===== src/rtl/kan_pkg.sv =====
// Shared constants and helpers for the KAN activation datapath.
// Lane 0 occupies the most significant 16 bits of a packed word.
package kan_pkg;

  localparam int unsigned KAN_LANE_WIDTH = 16;
  localparam int unsigned KAN_LANES      = 4;

  typedef logic [KAN_LANE_WIDTH-1:0]           kan_lane_t;
  typedef logic [KAN_LANES*KAN_LANE_WIDTH-1:0] kan_word_t;

  function automatic kan_lane_t lane_sel(input kan_word_t word, input logic [1:0] idx);
    return word[63 - 16*idx -: 16];
  endfunction

  function automatic int unsigned ceil_div(input int unsigned num, input int unsigned den);
    return (num + den - 1) / den;
  endfunction

endpackage


===== src/rtl/kan_word_buf.sv =====
// Two-entry synchronous FIFO with the head held directly in a register.
// Push and pop on the same edge keep occupancy unchanged.
module kan_word_buf #(
  parameter int W = 64
) (
  input  logic         clk_i,
  input  logic         rst_ni,
  input  logic         push_i,
  input  logic [W-1:0] data_i,
  input  logic         pop_i,
  output logic [W-1:0] head_o,
  output logic         full_o,
  output logic         empty_o
);

  logic [W-1:0] head_q, head_d;
  logic [W-1:0] tail_q, tail_d;
  logic [1:0]   cnt_q, cnt_d;
  logic         do_push, do_pop;

  assign full_o  = (cnt_q == 2'd2);
  assign empty_o = (cnt_q == 2'd0);
  assign head_o  = head_q;

  assign do_push = push_i & ~full_o;
  assign do_pop  = pop_i & ~empty_o;

  always_comb begin
    head_d = head_q;
    tail_d = tail_q;
    cnt_d  = cnt_q;
    case ({do_push, do_pop})
      2'b10: begin
        if (cnt_q == 2'd0) head_d = data_i;
        else               tail_d = data_i;
        cnt_d = cnt_q + 2'd1;
      end
      2'b01: begin
        head_d = tail_q;
        cnt_d  = cnt_q - 2'd1;
      end
      2'b11: begin
        // Occupancy stays put; the new word lands behind whatever remains.
        if (cnt_q == 2'd1) begin
          head_d = data_i;
        end else begin
          head_d = tail_q;
          tail_d = data_i;
        end
      end
      default: ;
    endcase
  end

  always_ff @(posedge clk_i or negedge rst_ni) begin
    if (!rst_ni) begin
      head_q <= '0;
      tail_q <= '0;
      cnt_q  <= 2'd0;
    end else begin
      head_q <= head_d;
      tail_q <= tail_d;
      cnt_q  <= cnt_d;
    end
  end

endmodule


===== src/rtl/kan_act_serializer.sv =====
// Unpacks 4-lane layer-output words into a per-element stream with tlast at the layer end.
// Optional length checker (len_err port) is built when KAN_SER_LENCHK_EN is defined.
module kan_act_serializer
  import kan_pkg::*;
#(
  parameter int LG_LAYERSIZE = 12,
  parameter int IN_DATAWIDTH = 64,
  parameter int LANE_WIDTH   = 16,
  parameter int LANES        = 4
) (
  input  logic                    s_axis_aclk,
  input  logic                    s_axis_aresetn,
  input  logic [IN_DATAWIDTH-1:0] s_axis_tdata,
  input  logic                    s_axis_tvalid,
  input  logic                    s_axis_tlast,
  output logic                    s_axis_tready,
  output logic [LANE_WIDTH-1:0]   m_axis_tdata,
  output logic                    m_axis_tvalid,
  output logic                    m_axis_tlast,
  input  logic                    m_axis_tready,
  input  logic [LG_LAYERSIZE-1:0] layer_size
`ifdef KAN_SER_LENCHK_EN
  ,
  output logic                    len_err
`endif
);

  localparam int LGW = LG_LAYERSIZE + 1;
  localparam int BW  = LG_LAYERSIZE + IN_DATAWIDTH;

  logic                    rdy_q;
  logic                    buf_push, buf_pop, buf_full, buf_empty;
  logic [BW-1:0]           buf_head;
  logic [LG_LAYERSIZE-1:0] head_size;
  logic [IN_DATAWIDTH-1:0] head_word;

  logic                    in_busy_q, in_busy_d;
  logic [LG_LAYERSIZE-1:0] in_size_q, in_size_d;
  logic [LGW-1:0]          in_wcnt_q, in_wcnt_d;
  logic [LG_LAYERSIZE-1:0] in_size_eff;
  logic [LGW-1:0]          in_size_ext, in_words_m1;
  logic                    in_last_word, s_acc;

  logic [1:0]              lane_q, lane_d;
  logic [LG_LAYERSIZE-1:0] elem_q, elem_d;
  logic                    m_hs;

  // tready stays low while in reset and for the first edge after release.
  always_ff @(posedge s_axis_aclk or negedge s_axis_aresetn) begin
    if (!s_axis_aresetn) rdy_q <= 1'b0;
    else                 rdy_q <= 1'b1;
  end

  assign s_axis_tready = rdy_q & ~buf_full;
  assign s_acc         = s_axis_tvalid & s_axis_tready;

  // Input side tracks layer boundaries so each buffered word carries its own layer size;
  // this lets the next layer's first word be queued while the previous tail drains.
  assign in_size_eff  = in_busy_q ? in_size_q : layer_size;
  assign in_size_ext  = (in_size_eff == '0) ? {1'b1, {LG_LAYERSIZE{1'b0}}} : {1'b0, in_size_eff};
  assign in_words_m1  = LGW'(ceil_div(32'(in_size_ext), 32'(LANES))) - LGW'(1);
  assign in_last_word = (in_wcnt_q == in_words_m1);

  always_comb begin
    in_busy_d = in_busy_q;
    in_size_d = in_size_q;
    in_wcnt_d = in_wcnt_q;
    if (s_acc) begin
      if (!in_busy_q) in_size_d = layer_size;
      if (in_last_word) begin
        in_busy_d = 1'b0;
        in_wcnt_d = '0;
      end else begin
        in_busy_d = 1'b1;
        in_wcnt_d = in_wcnt_q + LGW'(1);
      end
    end
  end

  always_ff @(posedge s_axis_aclk or negedge s_axis_aresetn) begin
    if (!s_axis_aresetn) begin
      in_busy_q <= 1'b0;
      in_size_q <= '0;
      in_wcnt_q <= '0;
    end else begin
      in_busy_q <= in_busy_d;
      in_size_q <= in_size_d;
      in_wcnt_q <= in_wcnt_d;
    end
  end

  assign buf_push = s_acc;

  kan_word_buf #(
    .W (BW)
  ) u_buf (
    .clk_i   (s_axis_aclk),
    .rst_ni  (s_axis_aresetn),
    .push_i  (buf_push),
    .data_i  ({in_size_eff, s_axis_tdata}),
    .pop_i   (buf_pop),
    .head_o  (buf_head),
    .full_o  (buf_full),
    .empty_o (buf_empty)
  );

  assign {head_size, head_word} = buf_head;

  // Size 0 wraps to 2^LG_LAYERSIZE-1 here, which is the last index of a full-size layer.
  assign m_axis_tvalid = ~buf_empty;
  assign m_axis_tdata  = lane_sel(head_word, lane_q);
  assign m_axis_tlast  = m_axis_tvalid & (elem_q == head_size - LG_LAYERSIZE'(1));
  assign m_hs          = m_axis_tvalid & m_axis_tready;
  assign buf_pop       = m_hs & (m_axis_tlast | (lane_q == 2'(LANES - 1)));

  always_comb begin
    lane_d = lane_q;
    elem_d = elem_q;
    if (m_hs) begin
      if (m_axis_tlast) begin
        lane_d = 2'd0;
        elem_d = '0;
      end else begin
        lane_d = lane_q + 2'd1;
        elem_d = elem_q + LG_LAYERSIZE'(1);
      end
    end
  end

  always_ff @(posedge s_axis_aclk or negedge s_axis_aresetn) begin
    if (!s_axis_aresetn) begin
      lane_q <= 2'd0;
      elem_q <= '0;
    end else begin
      lane_q <= lane_d;
      elem_q <= elem_d;
    end
  end

`ifdef KAN_SER_LENCHK_EN
  logic len_err_q;

  // Flags tlast on a non-final word or a final word without tlast; never affects data flow.
  always_ff @(posedge s_axis_aclk or negedge s_axis_aresetn) begin
    if (!s_axis_aresetn)                            len_err_q <= 1'b0;
    else if (s_acc && (s_axis_tlast != in_last_word)) len_err_q <= 1'b1;
  end

  assign len_err = len_err_q;
`else
  logic tlast_unused;
  assign tlast_unused = s_axis_tlast;
`endif

endmodule


===== config.mk =====
export PLATFORM = asap7
export DESIGN_NAME = kan_act_serializer
export DESIGN_NICKNAME = d
export VERILOG_FILES = /design/src/rtl/kan_pkg.sv /design/src/rtl/kan_word_buf.sv /design/src/rtl/kan_act_serializer.sv
export SDC_FILE = /design/constraint.sdc
export NUM_CORES = 1
export LEC_CHECK = 0
export BUFFER_PORTS_ARGS = -buffer_cell BUFx2_ASAP7_75t_R
export CAP_MARGIN = 20
export CORE_ASPECT_RATIO = 1.1
export CORE_MARGIN = 1.2
export CORE_UTILIZATION = 55
export CORNER = TC
export DETAILED_ROUTE_END_ITERATION = 10
export PLACE_DENSITY = 0.8
export REMOVE_ABC_BUFFERS = 1
export SLEW_MARGIN = 15
export SYNTH_ARGS = -nofsm -noshare
export SYNTH_HDL_FRONTEND = slang
export SYNTH_SLANG_ARGS = --single-unit

===== constraint.sdc =====
# times in ps, capacitances in fF
create_clock -name s_axis_aclk -period 410 [get_ports s_axis_aclk]
set_input_delay 41 -clock s_axis_aclk [delete_from_list [all_inputs] [get_ports s_axis_aclk]]
set_output_delay 41 -clock s_axis_aclk [all_outputs]
set_load 2 [all_outputs]

Yosys cells after proc, flatten, opt, wreduce, memory -nomap -nowiden. Index checks and enable logic that the tools add are counted.

Bits of input ports: 81. Output and inout port bits: 19. Flip-flop bits (word level): 195. Logic and storage cells: 61.

$add $sub $neg: 10. Shift-type cells: 1. Reductions and logical operators: 7. Multiplexer cells: 13. Bitwise logic cells: 10. Equality and inequality tests: 11.

Operator list (count): 2-to-1 mux 76 bit (4); one-hot mux 76 bit (3 select lines) (1); one-hot mux 76 bit (2 select lines) (1); variable part select 79 x 33 -> 16 bit (1); 2-to-1 mux 13 bit (2); 2-to-1 mux 12 bit (2); subtractor 14 x 1 -> 15 bit, second input constant (1); adder 13 x 3 -> 14 bit, second input constant (1); adder 13 x 1 -> 13 bit, second input constant (1); == test 13 bit (1); subtractor 13 x 1 -> 13 bit, second input constant (1); adder 12 x 1 -> 12 bit, second input constant (1); == test 12 bit (1); logical NOT 12 bit (1); subtractor 12 x 1 -> 12 bit, second input constant (1); == test 2 bit, second input constant (4); bitwise AND 1 bit (7); subtractor 6 x 6 -> 7 bit, first input constant (1); adder 2 x 1 -> 2 bit, second input constant (2); == test 2 x 1 -> 1 bit, second input constant (2); inequality test 2 bit, second input constant (2); one-hot mux 2 bit (2 select lines) (1); nonzero test 2 bit (2); AND reduction 3 bit (1); other kinds (9) (10).

Logic depth before layout (Yosys ltp). Gate-level depths: netlist (run 1).

Depth after elaboration: 9. Depth in mapped cells: 12. Gate-level depth less buffers: 8.

Hierarchy. A second synthesis (run 1) with hierarchy kept.

Cells, all modules: 1075. Area, all modules: 157.581 um^2.

By module, submodules not included: kan_word_buf (area an instance 107.119 um^2, instances 1, cells each 683, seq. area each 58.378 um^2); kan_act_serializer (area an instance 50.461 um^2, instances 1, cells each 392, seq. area each 15.542 um^2).

Worst setup path after synthesis (run 1). No wires, ideal clock.

Path type: flip-flop to flip-flop. From: reg u_buf.head_q[65], in the netlist u_buf.head_o[65]. To: reg u_buf.head_q[10], in the netlist u_buf.head_o[10]. Data required time: 381.5 ps. Buffers on the path: 2. Setup time: 28.5 ps. Period minus slack after synthesis: 402.1 ps. Cell stages (with the launch flop): 11. Arrival time: 373.6 ps. Slack: 7.9 ps. Path through: DFFASRHQNx1 > AND4x2 > AND4x1 > XNOR2x2 > OA211x2 > AO31x2 > BUFx6f > AND2x4 > BUFx2 > OA21x2 > AOI22x1.

Cells in the longest elaborated chain, start to end: 9. Elaborated cells between the ends (all ways): 13. Those cells by class: 1 x add/sub; 5 x eq/ne; 1 x mux; 4 x bitwise; 2 x reduce/logical.

RTL lines: start, declared (line kan_word_buf.sv:16) `logic [W-1:0] head_q, head_d;`; start signal, assigned (line kan_word_buf.sv:57) `head_q <= '0;`; start signal, assigned (line kan_word_buf.sv:61) `head_q <= head_d;`; subtractor 12 x 1 -> 12 bit * (line kan_act_serializer.sv:112) `assign m_axis_tlast = m_axis_tvalid & (elem_q == head_size - LG_LAYERSIZE'(1));`; == test 12 bit * (line kan_act_serializer.sv:112); bitwise AND 1 bit * (line kan_act_serializer.sv:112); bitwise OR 1 bit * (line kan_act_serializer.sv:114) `assign buf_pop = m_hs & (m_axis_tlast | (lane_q == 2'(LANES - 1)));`; bitwise AND 1 bit * (line kan_act_serializer.sv:114); bitwise AND 1 bit * (line kan_word_buf.sv:26) `assign do_pop = pop_i & ~empty_o;`; == test 2 bit or == test 2 x 1 -> 1 bit (tied branches) (line kan_word_buf.sv:32) `case ({do_push, do_pop})`; inequality test 2 x 1 -> 1 bit (no line) or nonzero test 3 bit (tied branches); AND reduction 2 bit (no line).

Every way passes the cells marked *; elsewhere a longest branch is shown, timed or not. A chain may end at the register's enable or synchronous reset.

Final worst setup path (run 1).
From: reg u_buf.head_q[67], in the netlist u_buf.head_o[67]. To: reg u_buf.head_q[29], in the netlist u_buf.head_o[29].

Same word-level chain as after synthesis.

==> summary.txt, run 1 <==
Worst hold path
  – Hold Path Class: in -> reg
  – Hold depth: 3

Setup path
  – Crit-path max FO: 7
  – Critical-path cell list: AND4x2 -> BUFx3 -> AND5x2 -> AO21x1 -> OA211x2 -> AO31x2 -> BUFx6f -> NAND2x2 -> BUFx6f -> AND2x4 -> BUFx12f -> AOI22x1
  – Worst Setup End Kind: flip-flop
  – Required @ worst endpoint: 476 ps
  – WP depth: 12
  – Critical path's most frequent cell: BUFx6f
  – Critical path type: reg -> reg
  – Worst R2R End: u_buf.head_o[29]
  – Crit path to: u_buf.head_o[29]
  – Setup crit start: u_buf.head_o[67]
  – Crit path launch type: flip-flop
  – Critical path arrival: 481 ps
  – R2r setup slk: -6 ps
  – CP max stage delay: 61 ps
  – Delay-heaviest family, CP: simple AND/OR/NAND/NOR gates
  – R2r startpoint: u_buf.head_o[67]
  – Slowest cell on the critical path: DFFASRHQNx1
  – R2r worst-path depth: 12
  – CP bufs+invs: 4

Routing
  – WL M2: 1.16 mm
  – 1st-iter DRT viols: 366
  – Routed via count: 12350
  – DR WL M4: 436 um
  – Wire per inst: 2.08 um
  – ANT nets after route: 0
  – Total length of routed wires: 3.58 mm
  – WL M3: 1.89 mm
  – Drt first pass iters: 4
  – Mean number of vias per cell: 7.16
  – Top Metal Used: M5
  – Drt drc: 0

Clock tree
  – Clock latency on the worst-skew pair: 90 ps
  – Clock Sinks: 195
  – Max H-tree Level: 4
  – Worst-path clk slew: 22 ps
  – CTS tree: built
  – Max Buffers Root-to-Sink: 2
  – TritonCTS Buffers: 17
  – Root buf cell: BUFx4

Timing
  – Tmin final: 416 ps
  – Rel. slew slack: 0.342
  – Final Max Tran Viols: 0
  – Final Hold Fails: 0
  – Final worst-path cycle share: 1.01
  – Clk_skew: 8.11 ps
  – Worst setup margin: -5.72 ps
  – Worst hold slack: 2.80 ps
  – Max Freq: 2410 MHz
  – Slew @ Worst Pin: 211 ps
  – Final setup violation count: 31
  – Total Neg Setup Slack: -89.2 ps
  – RSZ-0062 raised after global routing: true

Global route
  – First-pass GRT wire length: 5.63 mm
  – Vias in the first global route: 11468
  – Largest net degree at the start of global routing: 73
  – Tot GR Track Use: 0.108
  – Gr ovfl total: 0

Flow run
  – Max-cap violations: 0

Power
  – P_leak: 154 nW
  – Peak VDD IR: 10.1 mV
  – Pwr Density: 16300 nW/um^2

Finish
  – Layout Nets: 1660
  – Fillers: 1412
  – Commonest non-fill, non-tap cell in the layout: BUFx2
  – Ratio of cells with drive above 1 in the final layout: 0.420
  – Layout Utilization: 0.682
  – Synthesis-to-finish area growth: 21.9%
  – Non-Filler Instances: 1724
  – Most frequent cells in the layout: 230 x BUFx2, 196 x TIEHIx1, 195 x DFFASRHQNx1, 128 x INVx1, 114 x NOR2x1
  – Multi-input gate area: 80.4 sq um
  – # diodes: 0
  – Reg area: 73.9 sq um

Synth
  – Dominant cell type by area after synthesis: DFFASRHQNx1
  – Synth Area per Inst: 0.148 sq um
  – Post-Syn Area: 168 sq um
  – Synth top area cells: DFFASRHQNx1 44%, NOR2x1 5.9%, OA21x2 5.0%
  – Yosys top cell area share: 0.440
  – Post-synthesis cell type count: 42
  – Yosys warning total: 1
  – Top FF cell, synth: DFFASRHQNx1
  – Seq/Total Area, Yosys: 0.440
  – FF+latch count, synth: 195
  – Synth Instances: 1137
  – Async SR Flop Fraction: 1.00

Floorplanning
  – Die height: 20.7 um
  – Core Region: 300 sq um
  – Initial core utilization: 0.560
  – Die footprint: 395 sq um
  – Number of core rows: 67
  – Die width: 19.1 um
  – IO Pins: 100

Placed design
  – DP HPWL: 2.30 mm
  – Worst slack, placed: -7.04 ps
  – Placed cells: 1547
  – I/O Buffers: 98
  – Routability congestion estimate: 0.543

Outcome
  – Outcome: finished, violations left
  – Failing checks: negative setup slack
[logic make-up (layout without fill, tap and decap cells)]
group,count (synthesis),count (layout),share of synthesized area
compound gates,365,366,0.252
xor+xnor,44,44,0.0421
buf+inv,211,466,0.0874
flops,195,195,0.440
other cells,1,196,0.000261
simple gates,321,323,0.177
[registers in the layout (all words and copies together) (netlist names)]
signal / cells
u_buf.head_o: 76
in_size_q: 12
elem_q: 12
in_wcnt_q: 13
lane_q: 2
u_buf.tail_q: 76
in_busy_q: 1
rdy_q: 1
u_buf.cnt_q: 2
[layout make-up]
class | instances | area share
Clock buffer | 23 | 0.0214
Sequential cell | 195 | 0.361
Clock inverter | 7 | 0.00584
Timing Repair Buffer | 308 | 0.130
Tap cell | 134 | 0.0191
Inverter | 128 | 0.0274
Multi-Input combinational cell | 733 | 0.393
Tie cell | 196 | 0.0419
[worst min path at each step]
stage                                 from                to  slack, ps
after floorplan             s_axis_aresetn         elem_q[0]         20
after global placement    u_buf.head_o[54]  u_buf.head_o[54]         57
after detailed placement   u_buf.head_o[5]   u_buf.head_o[5]         57
after CTS                    layer_size[7]      in_size_q[7]          2
after global routing         layer_size[7]      in_size_q[7]         -2
final                        layer_size[0]      in_size_q[0]          3
[per-stage QoR]
stage,power [mW],cell area [sq um]
after floorplan,2.46,167
after global placement,2.76,185
after detailed placement,2.79,185
after CTS,3.26,201
after global routing,3.44,205
final,3.34,205
[synth_stat cells (30+ instances only)]
cell / number
DFFASRHQNx1: 195
INVx1: 128
NOR2x1: 114
OA21x2: 82
AO21x1: 78
NAND2x1: 59
BUFx2: 44
OR2x2: 44
AO21x2: 41
AOI21x1: 38
AOI22x1: 34
OA222x2: 30
[power breakdown]
group	internal (mW)	switching [mW]	total [mW]
clock network	0.229	0.214	0.444
logic	0.921	0.794	1.72
registers	0.948	0.231	1.18
total	2.10	1.24	3.34
[per-layer routing]
metal	track usage	vias up
M7	0	-
M6	0	0
M5	0.0247	0
M4	0.0225	95
M3	0.233	895
M2	0.248	6787
M1	-	4573
[what timing repair did]
item / in CTS / in global routing
hold buffers: 132 / 1
pin swaps: 5 / 27
setup buffers: 4 / 5
endpoints found under the hold margin: 172 / 9
resized for setup: 7 / 41
gates cloned: 1 / 4
setup endpoints to repair: 13 / 156
[tightest hold or removal path, cell delays in order]
cell and delay [ps]:
BUFx2 17, AO21x1 25, OA21x2 26
No activity file was read; power rests on OpenSTA's default activity.
==> run 2: changes to the inputs <==
Settings changed: CTS_BUF_LIST set to BUFx2_ASAP7_75t_R, GPL_TIMING_DRIVEN set to 0.
==> run 2 against run 1 <==
Combinational power increased by 12%. Power increased by 1.9%. Die area unchanged. Cell area increased by 7.4%. Critical path depth increased by 3. Sequential power about the same. Largest cell class unchanged. Clock skew increased by 3.1 ps. Highest routed layer is now M6. The flow still finishes with violations (negative setup slack). Maximum frequency decreased by 8.6%. Clock power decreased by 35%. Worst setup slack got worse by 39 ps.
==> summary.txt, run 2 (synthesis results as in run 1) <==
Outcome
  – Outcome: finished, violations left
  – Failing checks: negative setup slack

Finish
  – Ratio of cells with drive above 1 in the final layout: 0.478
  – Layout Nets: 1797
  – Commonest non-fill, non-tap cell in the layout: BUFx2
  – # diodes: 0
  – Most frequent cells in the layout: 326 x BUFx2, 196 x TIEHIx1, 195 x DFFASRHQNx1, 127 x INVx1, 93 x NOR2x1
  – Synthesis-to-finish area growth: 31.0%
  – Final instance area: 220 sq um

Setup path
  – Critical-path cell list: AND4x2 -> BUFx3 -> AND5x1 -> AO21x1 -> OA211x2 -> AO31x2 -> AOI21x1 -> BUFx6f -> BUFx12f -> BUFx12f -> BUFx12f -> BUFx12f -> BUFx12f -> NOR2x2 -> AO21x2
  – CP max stage delay: 75 ps
  – Slowest cell on the critical path: DFFASRHQNx1
  – Delay-heaviest family, CP: buffers and inverters
  – Critical path arrival: 532 ps
  – Crit-path max FO: 7
  – Required @ worst endpoint: 487 ps
  – Critical path type: reg -> reg
  – CP bufs+invs: 7
  – Worst Setup End Kind: flip-flop
  – Crit path launch type: flip-flop
  – Critical path's most frequent cell: BUFx12f

Power
  – P_leak: 174 nW
  – Power, Total: 3.40 mW
  – Pwr Density: 15500 nW/um^2
  – Peak VDD IR: 7.96 mV

Flow run
  – Max-cap violations: 0

Timing
  – Slew @ Worst Pin: 191 ps
  – Final setup violation count: 145
  – Max Freq: 2200 MHz
  – Tmin final: 455 ps
  – Final Max Tran Viols: 0
  – Final Hold Fails: 0
  – Rel. slew slack: 0.405
  – Clk_skew: 11.2 ps
  – Final worst-path cycle share: 1.11
  – RSZ-0062 raised after global routing: true
  – Worst setup margin: -44.9 ps

Clock tree
  – Clock latency on the worst-skew pair: 97 ps
  – Max Buffers Root-to-Sink: 2
  – CTS tree: built
  – Clock Sinks: 195
  – Max H-tree Level: 4
  – TritonCTS Buffers: 17
  – Root buf cell: BUFx2
  – Worst-path clk slew: 58 ps

Floorplanning
  – Die height: 20.7 um
  – Die width: 19.1 um
  – Initial core utilization: 0.560
  – Core Region: 300 sq um
  – Die footprint: 395 sq um
  – IO Pins: 100
  – Number of core rows: 67

Placed design
  – Routability congestion estimate: 0.549
  – DP HPWL: 2.19 mm
  – I/O Buffers: 98
  – Dpl cell area: 182 sq um

Routing
  – ANT nets after route: 0
  – Total length of routed wires: 4.45 mm
  – 1st-iter DRT viols: 400
  – Drt drc: 0
  – Routed via count: 13884
  – Drt first pass iters: 4
  – Wire per inst: 2.39 um
  – Mean number of vias per cell: 7.45

Global route
  – Vias in the first global route: 12702
  – Tot GR Track Use: 0.130
  – First-pass GRT wire length: 6.64 mm
  – Largest net degree at the start of global routing: 88
  – Gr ovfl total: 0

Worst hold path
  – Hold Path Class: in -> async
-- run 2: cell types whose count changed in the layout (fill, tap and decap cells not counted), moves of 4 or more --
cell / change
BUFx2: +96
NOR2x1: -21
NOR2x2: +21
BUFx10: -18
BUFx12f: +15
AO21x2: +8
AND2x6: +7
BUFx3: +7
NAND2x2: +7
AND2x4: +4
INVx2: +4
-- run 2: what timing repair did --
| action | 4_1_cts | 5_1_grt |
|---|---|---|
| pin swaps | 72 | 19 |
| setup buffers | 52 | 27 |
| hold buffers | 206 | 6 |
| gates resized for setup | 94 | 42 |
| cloned | 37 | 6 |
| setup endpoints to repair | 187 | 158 |
| hold endpoints to repair | 342 | 7 |
-- run 2: per-stage QoR --
stage	hold slack [ps]	cells	util	setup slack (ps)	TNS, ps
2_1_floorplan	19.8	1249	-	-482	-41403
3_5_place_dp	46.8	1503	0.608	-180	-16607
4_1_cts	4.17	1830	0.718	-52.1	-2552
3_3_place_gp	56.8	1481	0.595	-649	-61357
6_report	4.98	1863	0.733	-44.9	-4435
5_1_grt	0.0492	1863	0.733	-55.2	-5630
-- run 2: worst register-to-register path, delay by kind of cell (launching register included) --
family          cells  stage delay, ps
flops               1              75
simple gates        3             103
buf+inv             7             145
compound gates      5             114
-- run 2: layer usage --
metal | vias to the layer above | GRT usage | routed length (um) | share of wire
M1 | 4884 | - | - | -
M2 | 7514 | 0.277 | 1240 | 0.28
M3 | 1338 | 0.298 | 2420 | 0.54
M4 | 146 | 0.0280 | 631 | 0.14
M5 | 2 | 0.0263 | 153 | 0.034
M6 | 0 | 0 | 1 | 0.00022
M7 | - | 0 | 0 | 0
-- run 2: worst paths after layout --
kind	startpoint	end	slack, ps	cells past startpoint
setup / recovery	u_buf.head_o[67]	u_buf.tail_q[5]	-45	15
hold / removal	s_axis_aresetn	u_buf.tail_q[41]	5	4
setup reg to reg	u_buf.head_o[67]	u_buf.tail_q[5]	-45	15
hold reg to reg	u_buf.head_o[57]	u_buf.head_o[57]	56	1
max in group asynchronous	s_axis_aresetn	in_size_q[6]	249	5
min in group s_axis_aclk	s_axis_tdata[52]	u_buf.tail_q[52]	7	5
-- run 2: cell type report --
class / count / area [sq um]
Clock buffer: 17 / 1.24
Clock inverter: 15 / 2.51
Fill cell: 1171 / 80.1
Inverter: 128 / 5.61
Multi-Input combinational cell: 759 / 85.1
Sequential cell: 195 / 73.9
Tap cell: 134 / 3.91
Tie cell: 196 / 8.57
Timing Repair Buffer: 419 / 38.9
-- run 2: report_power, final --
| part | switching [mW] | leakage, nW | internal [mW] | total, mW |
|---|---|---|---|---|
| registers | 0.250 | 36.1 | 0.940 | 1.19 |
| logic | 0.901 | 135 | 1.02 | 1.92 |
| clock network | 0.223 | 3.00 | 0.0659 | 0.289 |
==> run 3: changes to the inputs <==
Settings changed: BUFFER_PORTS_ARGS -buffer_cell BUFx2_ASAP7_75t_R to -buffer_cell BUFx4_ASAP7_75t_R.
==> run 3 against run 2 <==
The flow still finishes with violations (negative setup slack). Power is 1.8% higher. Maximum frequency down 0.30%. Cell area up 0.92%. Clock skew down 0.36 ps. Critical path type unchanged. Register-to-register slack about the same. Wire length grew 2.1%. Combinational power up 4%. Worst setup slack got worse by 1.4 ps. Core utilization rose by 0.68 points. Sequential power is essentially flat.
==> summary.txt, run 3 (synthesis results as in run 1) <==
Finish
  – Synthesis-to-finish area growth: 32.2%
  – # diodes: 0
  – Final instance area: 222 sq um
  – Ratio of cells with drive above 1 in the final layout: 0.482
  – Most frequent cells in the layout: 223 x BUFx2, 196 x TIEHIx1, 195 x DFFASRHQNx1, 127 x INVx1, 97 x BUFx4
  – Commonest non-fill, non-tap cell in the layout: BUFx2
  – Layout Nets: 1782
  – Layout Utilization: 0.740
  – Non-Filler Instances: 1848

Placed design
  – Dpl cell area: 185 sq um
  – DP HPWL: 2.20 mm
  – I/O Buffers: 98
  – Routability congestion estimate: 0.549
  – Placed cells: 1503

Routing
  – Routed via count: 13992
  – ANT nets after route: 0
  – 1st-iter DRT viols: 375
  – Wire per inst: 2.46 um
  – Drt drc: 0
  – Mean number of vias per cell: 7.57
  – Total length of routed wires: 4.54 mm
  – Drt first pass iters: 7

Clock tree
  – Clock latency on the worst-skew pair: 94 ps
  – Worst-path clk slew: 55 ps
  – TritonCTS Buffers: 17
  – Max H-tree Level: 4
  – CTS tree: built
  – Clock Sinks: 195
  – Root buf cell: BUFx2
  – Max Buffers Root-to-Sink: 2

Global route
  – Largest net degree at the start of global routing: 86
  – First-pass GRT wire length: 6.57 mm
  – Tot GR Track Use: 0.130
  – Gr ovfl total: 0
  – Vias in the first global route: 12338

Timing
  – Clk_skew: 10.8 ps
  – Final Hold Fails: 0
  – Rel. slew slack: 0.345
  – Final worst-path cycle share: 1.11
  – Tmin final: 456 ps
  – Final Max Tran Viols: 0
  – Final setup violation count: 143
  – RSZ-0062 raised after global routing: true
  – Worst setup margin: -46.3 ps
  – Total Neg Setup Slack: -4537 ps
  – Max Freq: 2190 MHz
  – Slew @ Worst Pin: 210 ps
  – Worst hold slack: 8.76 ps

Setup path
  – Slowest cell on the critical path: DFFASRHQNx1
  – Crit-path max FO: 8
  – CP max stage delay: 76 ps
  – Critical path type: reg -> reg
  – Critical path arrival: 529 ps
  – Critical-path cell list: AND4x2 -> BUFx6f -> NAND3x1 -> AO221x1 -> OA211x2 -> AO31x2 -> BUFx6f -> BUFx6f -> AOI21x1 -> BUFx6f -> BUFx12f -> BUFx12f -> BUFx12f -> AO21x1
  – Worst Setup End Kind: flip-flop
  – Crit path launch type: flip-flop
  – Critical path's most frequent cell: BUFx6f
  – Required @ worst endpoint: 483 ps

Outcome
  – Outcome: finished, violations left
  – Failing checks: negative setup slack

Floorplanning
  – Number of core rows: 67
  – Initial core utilization: 0.560
  – Die height: 20.7 um
  – Die footprint: 395 sq um
  – IO Pins: 100
  – Die width: 19.1 um
  – Core Region: 300 sq um

Power
  – P_leak: 178 nW
  – Peak VDD IR: 8.06 mV
  – Pwr Density: 15600 nW/um^2

Flow run
  – Max-cap violations: 0

Worst hold path
  – Hold Path Class: in -> reg
==> run 3: cell count changes in the layout (fill, tap and decap cells not counted), sizes merged <==
| cell | previous run | this run |
|---|---|---|
| AND2 | 41 | 47 |
| AO21 | 126 | 127 |
| BUF | 436 | 414 |
| CKINVDC | 5 | 1 |
| INV | 138 | 140 |
| NAND2 | 70 | 72 |
==> run 3: worst max-delay path: cells and delay by family, from the launching register on <==
| kind | cells | cell delay [ps] |
|---|---|---|
| flip-flops | 1 | 76 |
| AND/OR/NAND/NOR | 2 | 64 |
| AO/OA/AOI/OAI | 5 | 138 |
| buffers and inverters | 7 | 146 |
==> run 3: cell type report <==
class	count	area, sq um
Clock buffer	19	1.39
Fill cell	1179	78.1
Timing Repair Buffer	395	39.8
Clock inverter	13	1.28
Inverter	128	5.61
Multi-Input combinational cell	768	87.3
Tap cell	134	3.91
Sequential cell	195	73.9
Tie cell	196	8.57
==> run 3: per-layer routing <==
| layer | GRT usage | wire, um |
|---|---|---|
| M5 | 0.0260 | 106 |
| M3 | 0.293 | 2490 |
| M4 | 0.0280 | 667 |
| M2 | 0.283 | 1270 |
| M7 | 0 | 0 |
| M6 | 0 | 0 |
==> run 3: what timing repair did <==
action                     CTS  global route
hold endpoints to repair   248           102
resized for setup          128            35
pin swaps                   73            46
setup endpoints to repair  187           173
hold buffers               145            59
setup buffers               50            10
cloned                      46             6
==> run 3: path summary, 6_finish.rpt <==
kind	startpoint	end	slack, ps	cells past startpoint
setup / recovery	u_buf.head_o[67]	u_buf.tail_q[21]	-46	14
hold / removal	layer_size[10]	in_size_q[10]	9	3
setup reg to reg	u_buf.head_o[67]	u_buf.tail_q[21]	-46	14
hold reg to reg	u_buf.head_o[57]	u_buf.head_o[57]	55	1
max in group asynchronous	s_axis_aresetn	u_buf.tail_q[71]	185	6
min in group asynchronous	s_axis_aresetn	u_buf.head_o[41]	12	4
==> run 3: metrics by stage <==
step	setup WS (ps)	total power [mW]
2_1_floorplan	-482	2.46
5_1_grt	-49.1	3.55
3_3_place_gp	-642	2.72
4_1_cts	-34.9	3.34
6_report	-46.3	3.46
3_5_place_dp	-141	2.75
==> run 3: power by group <==
group          switching, mW  total (mW)  internal [mW]  leakage, nW
clock                  0.205       0.267         0.0617         2.51
combinational          0.919        1.99           1.07          140
sequential             0.260        1.20          0.940         36.1
total                   1.38        3.46           2.08          178
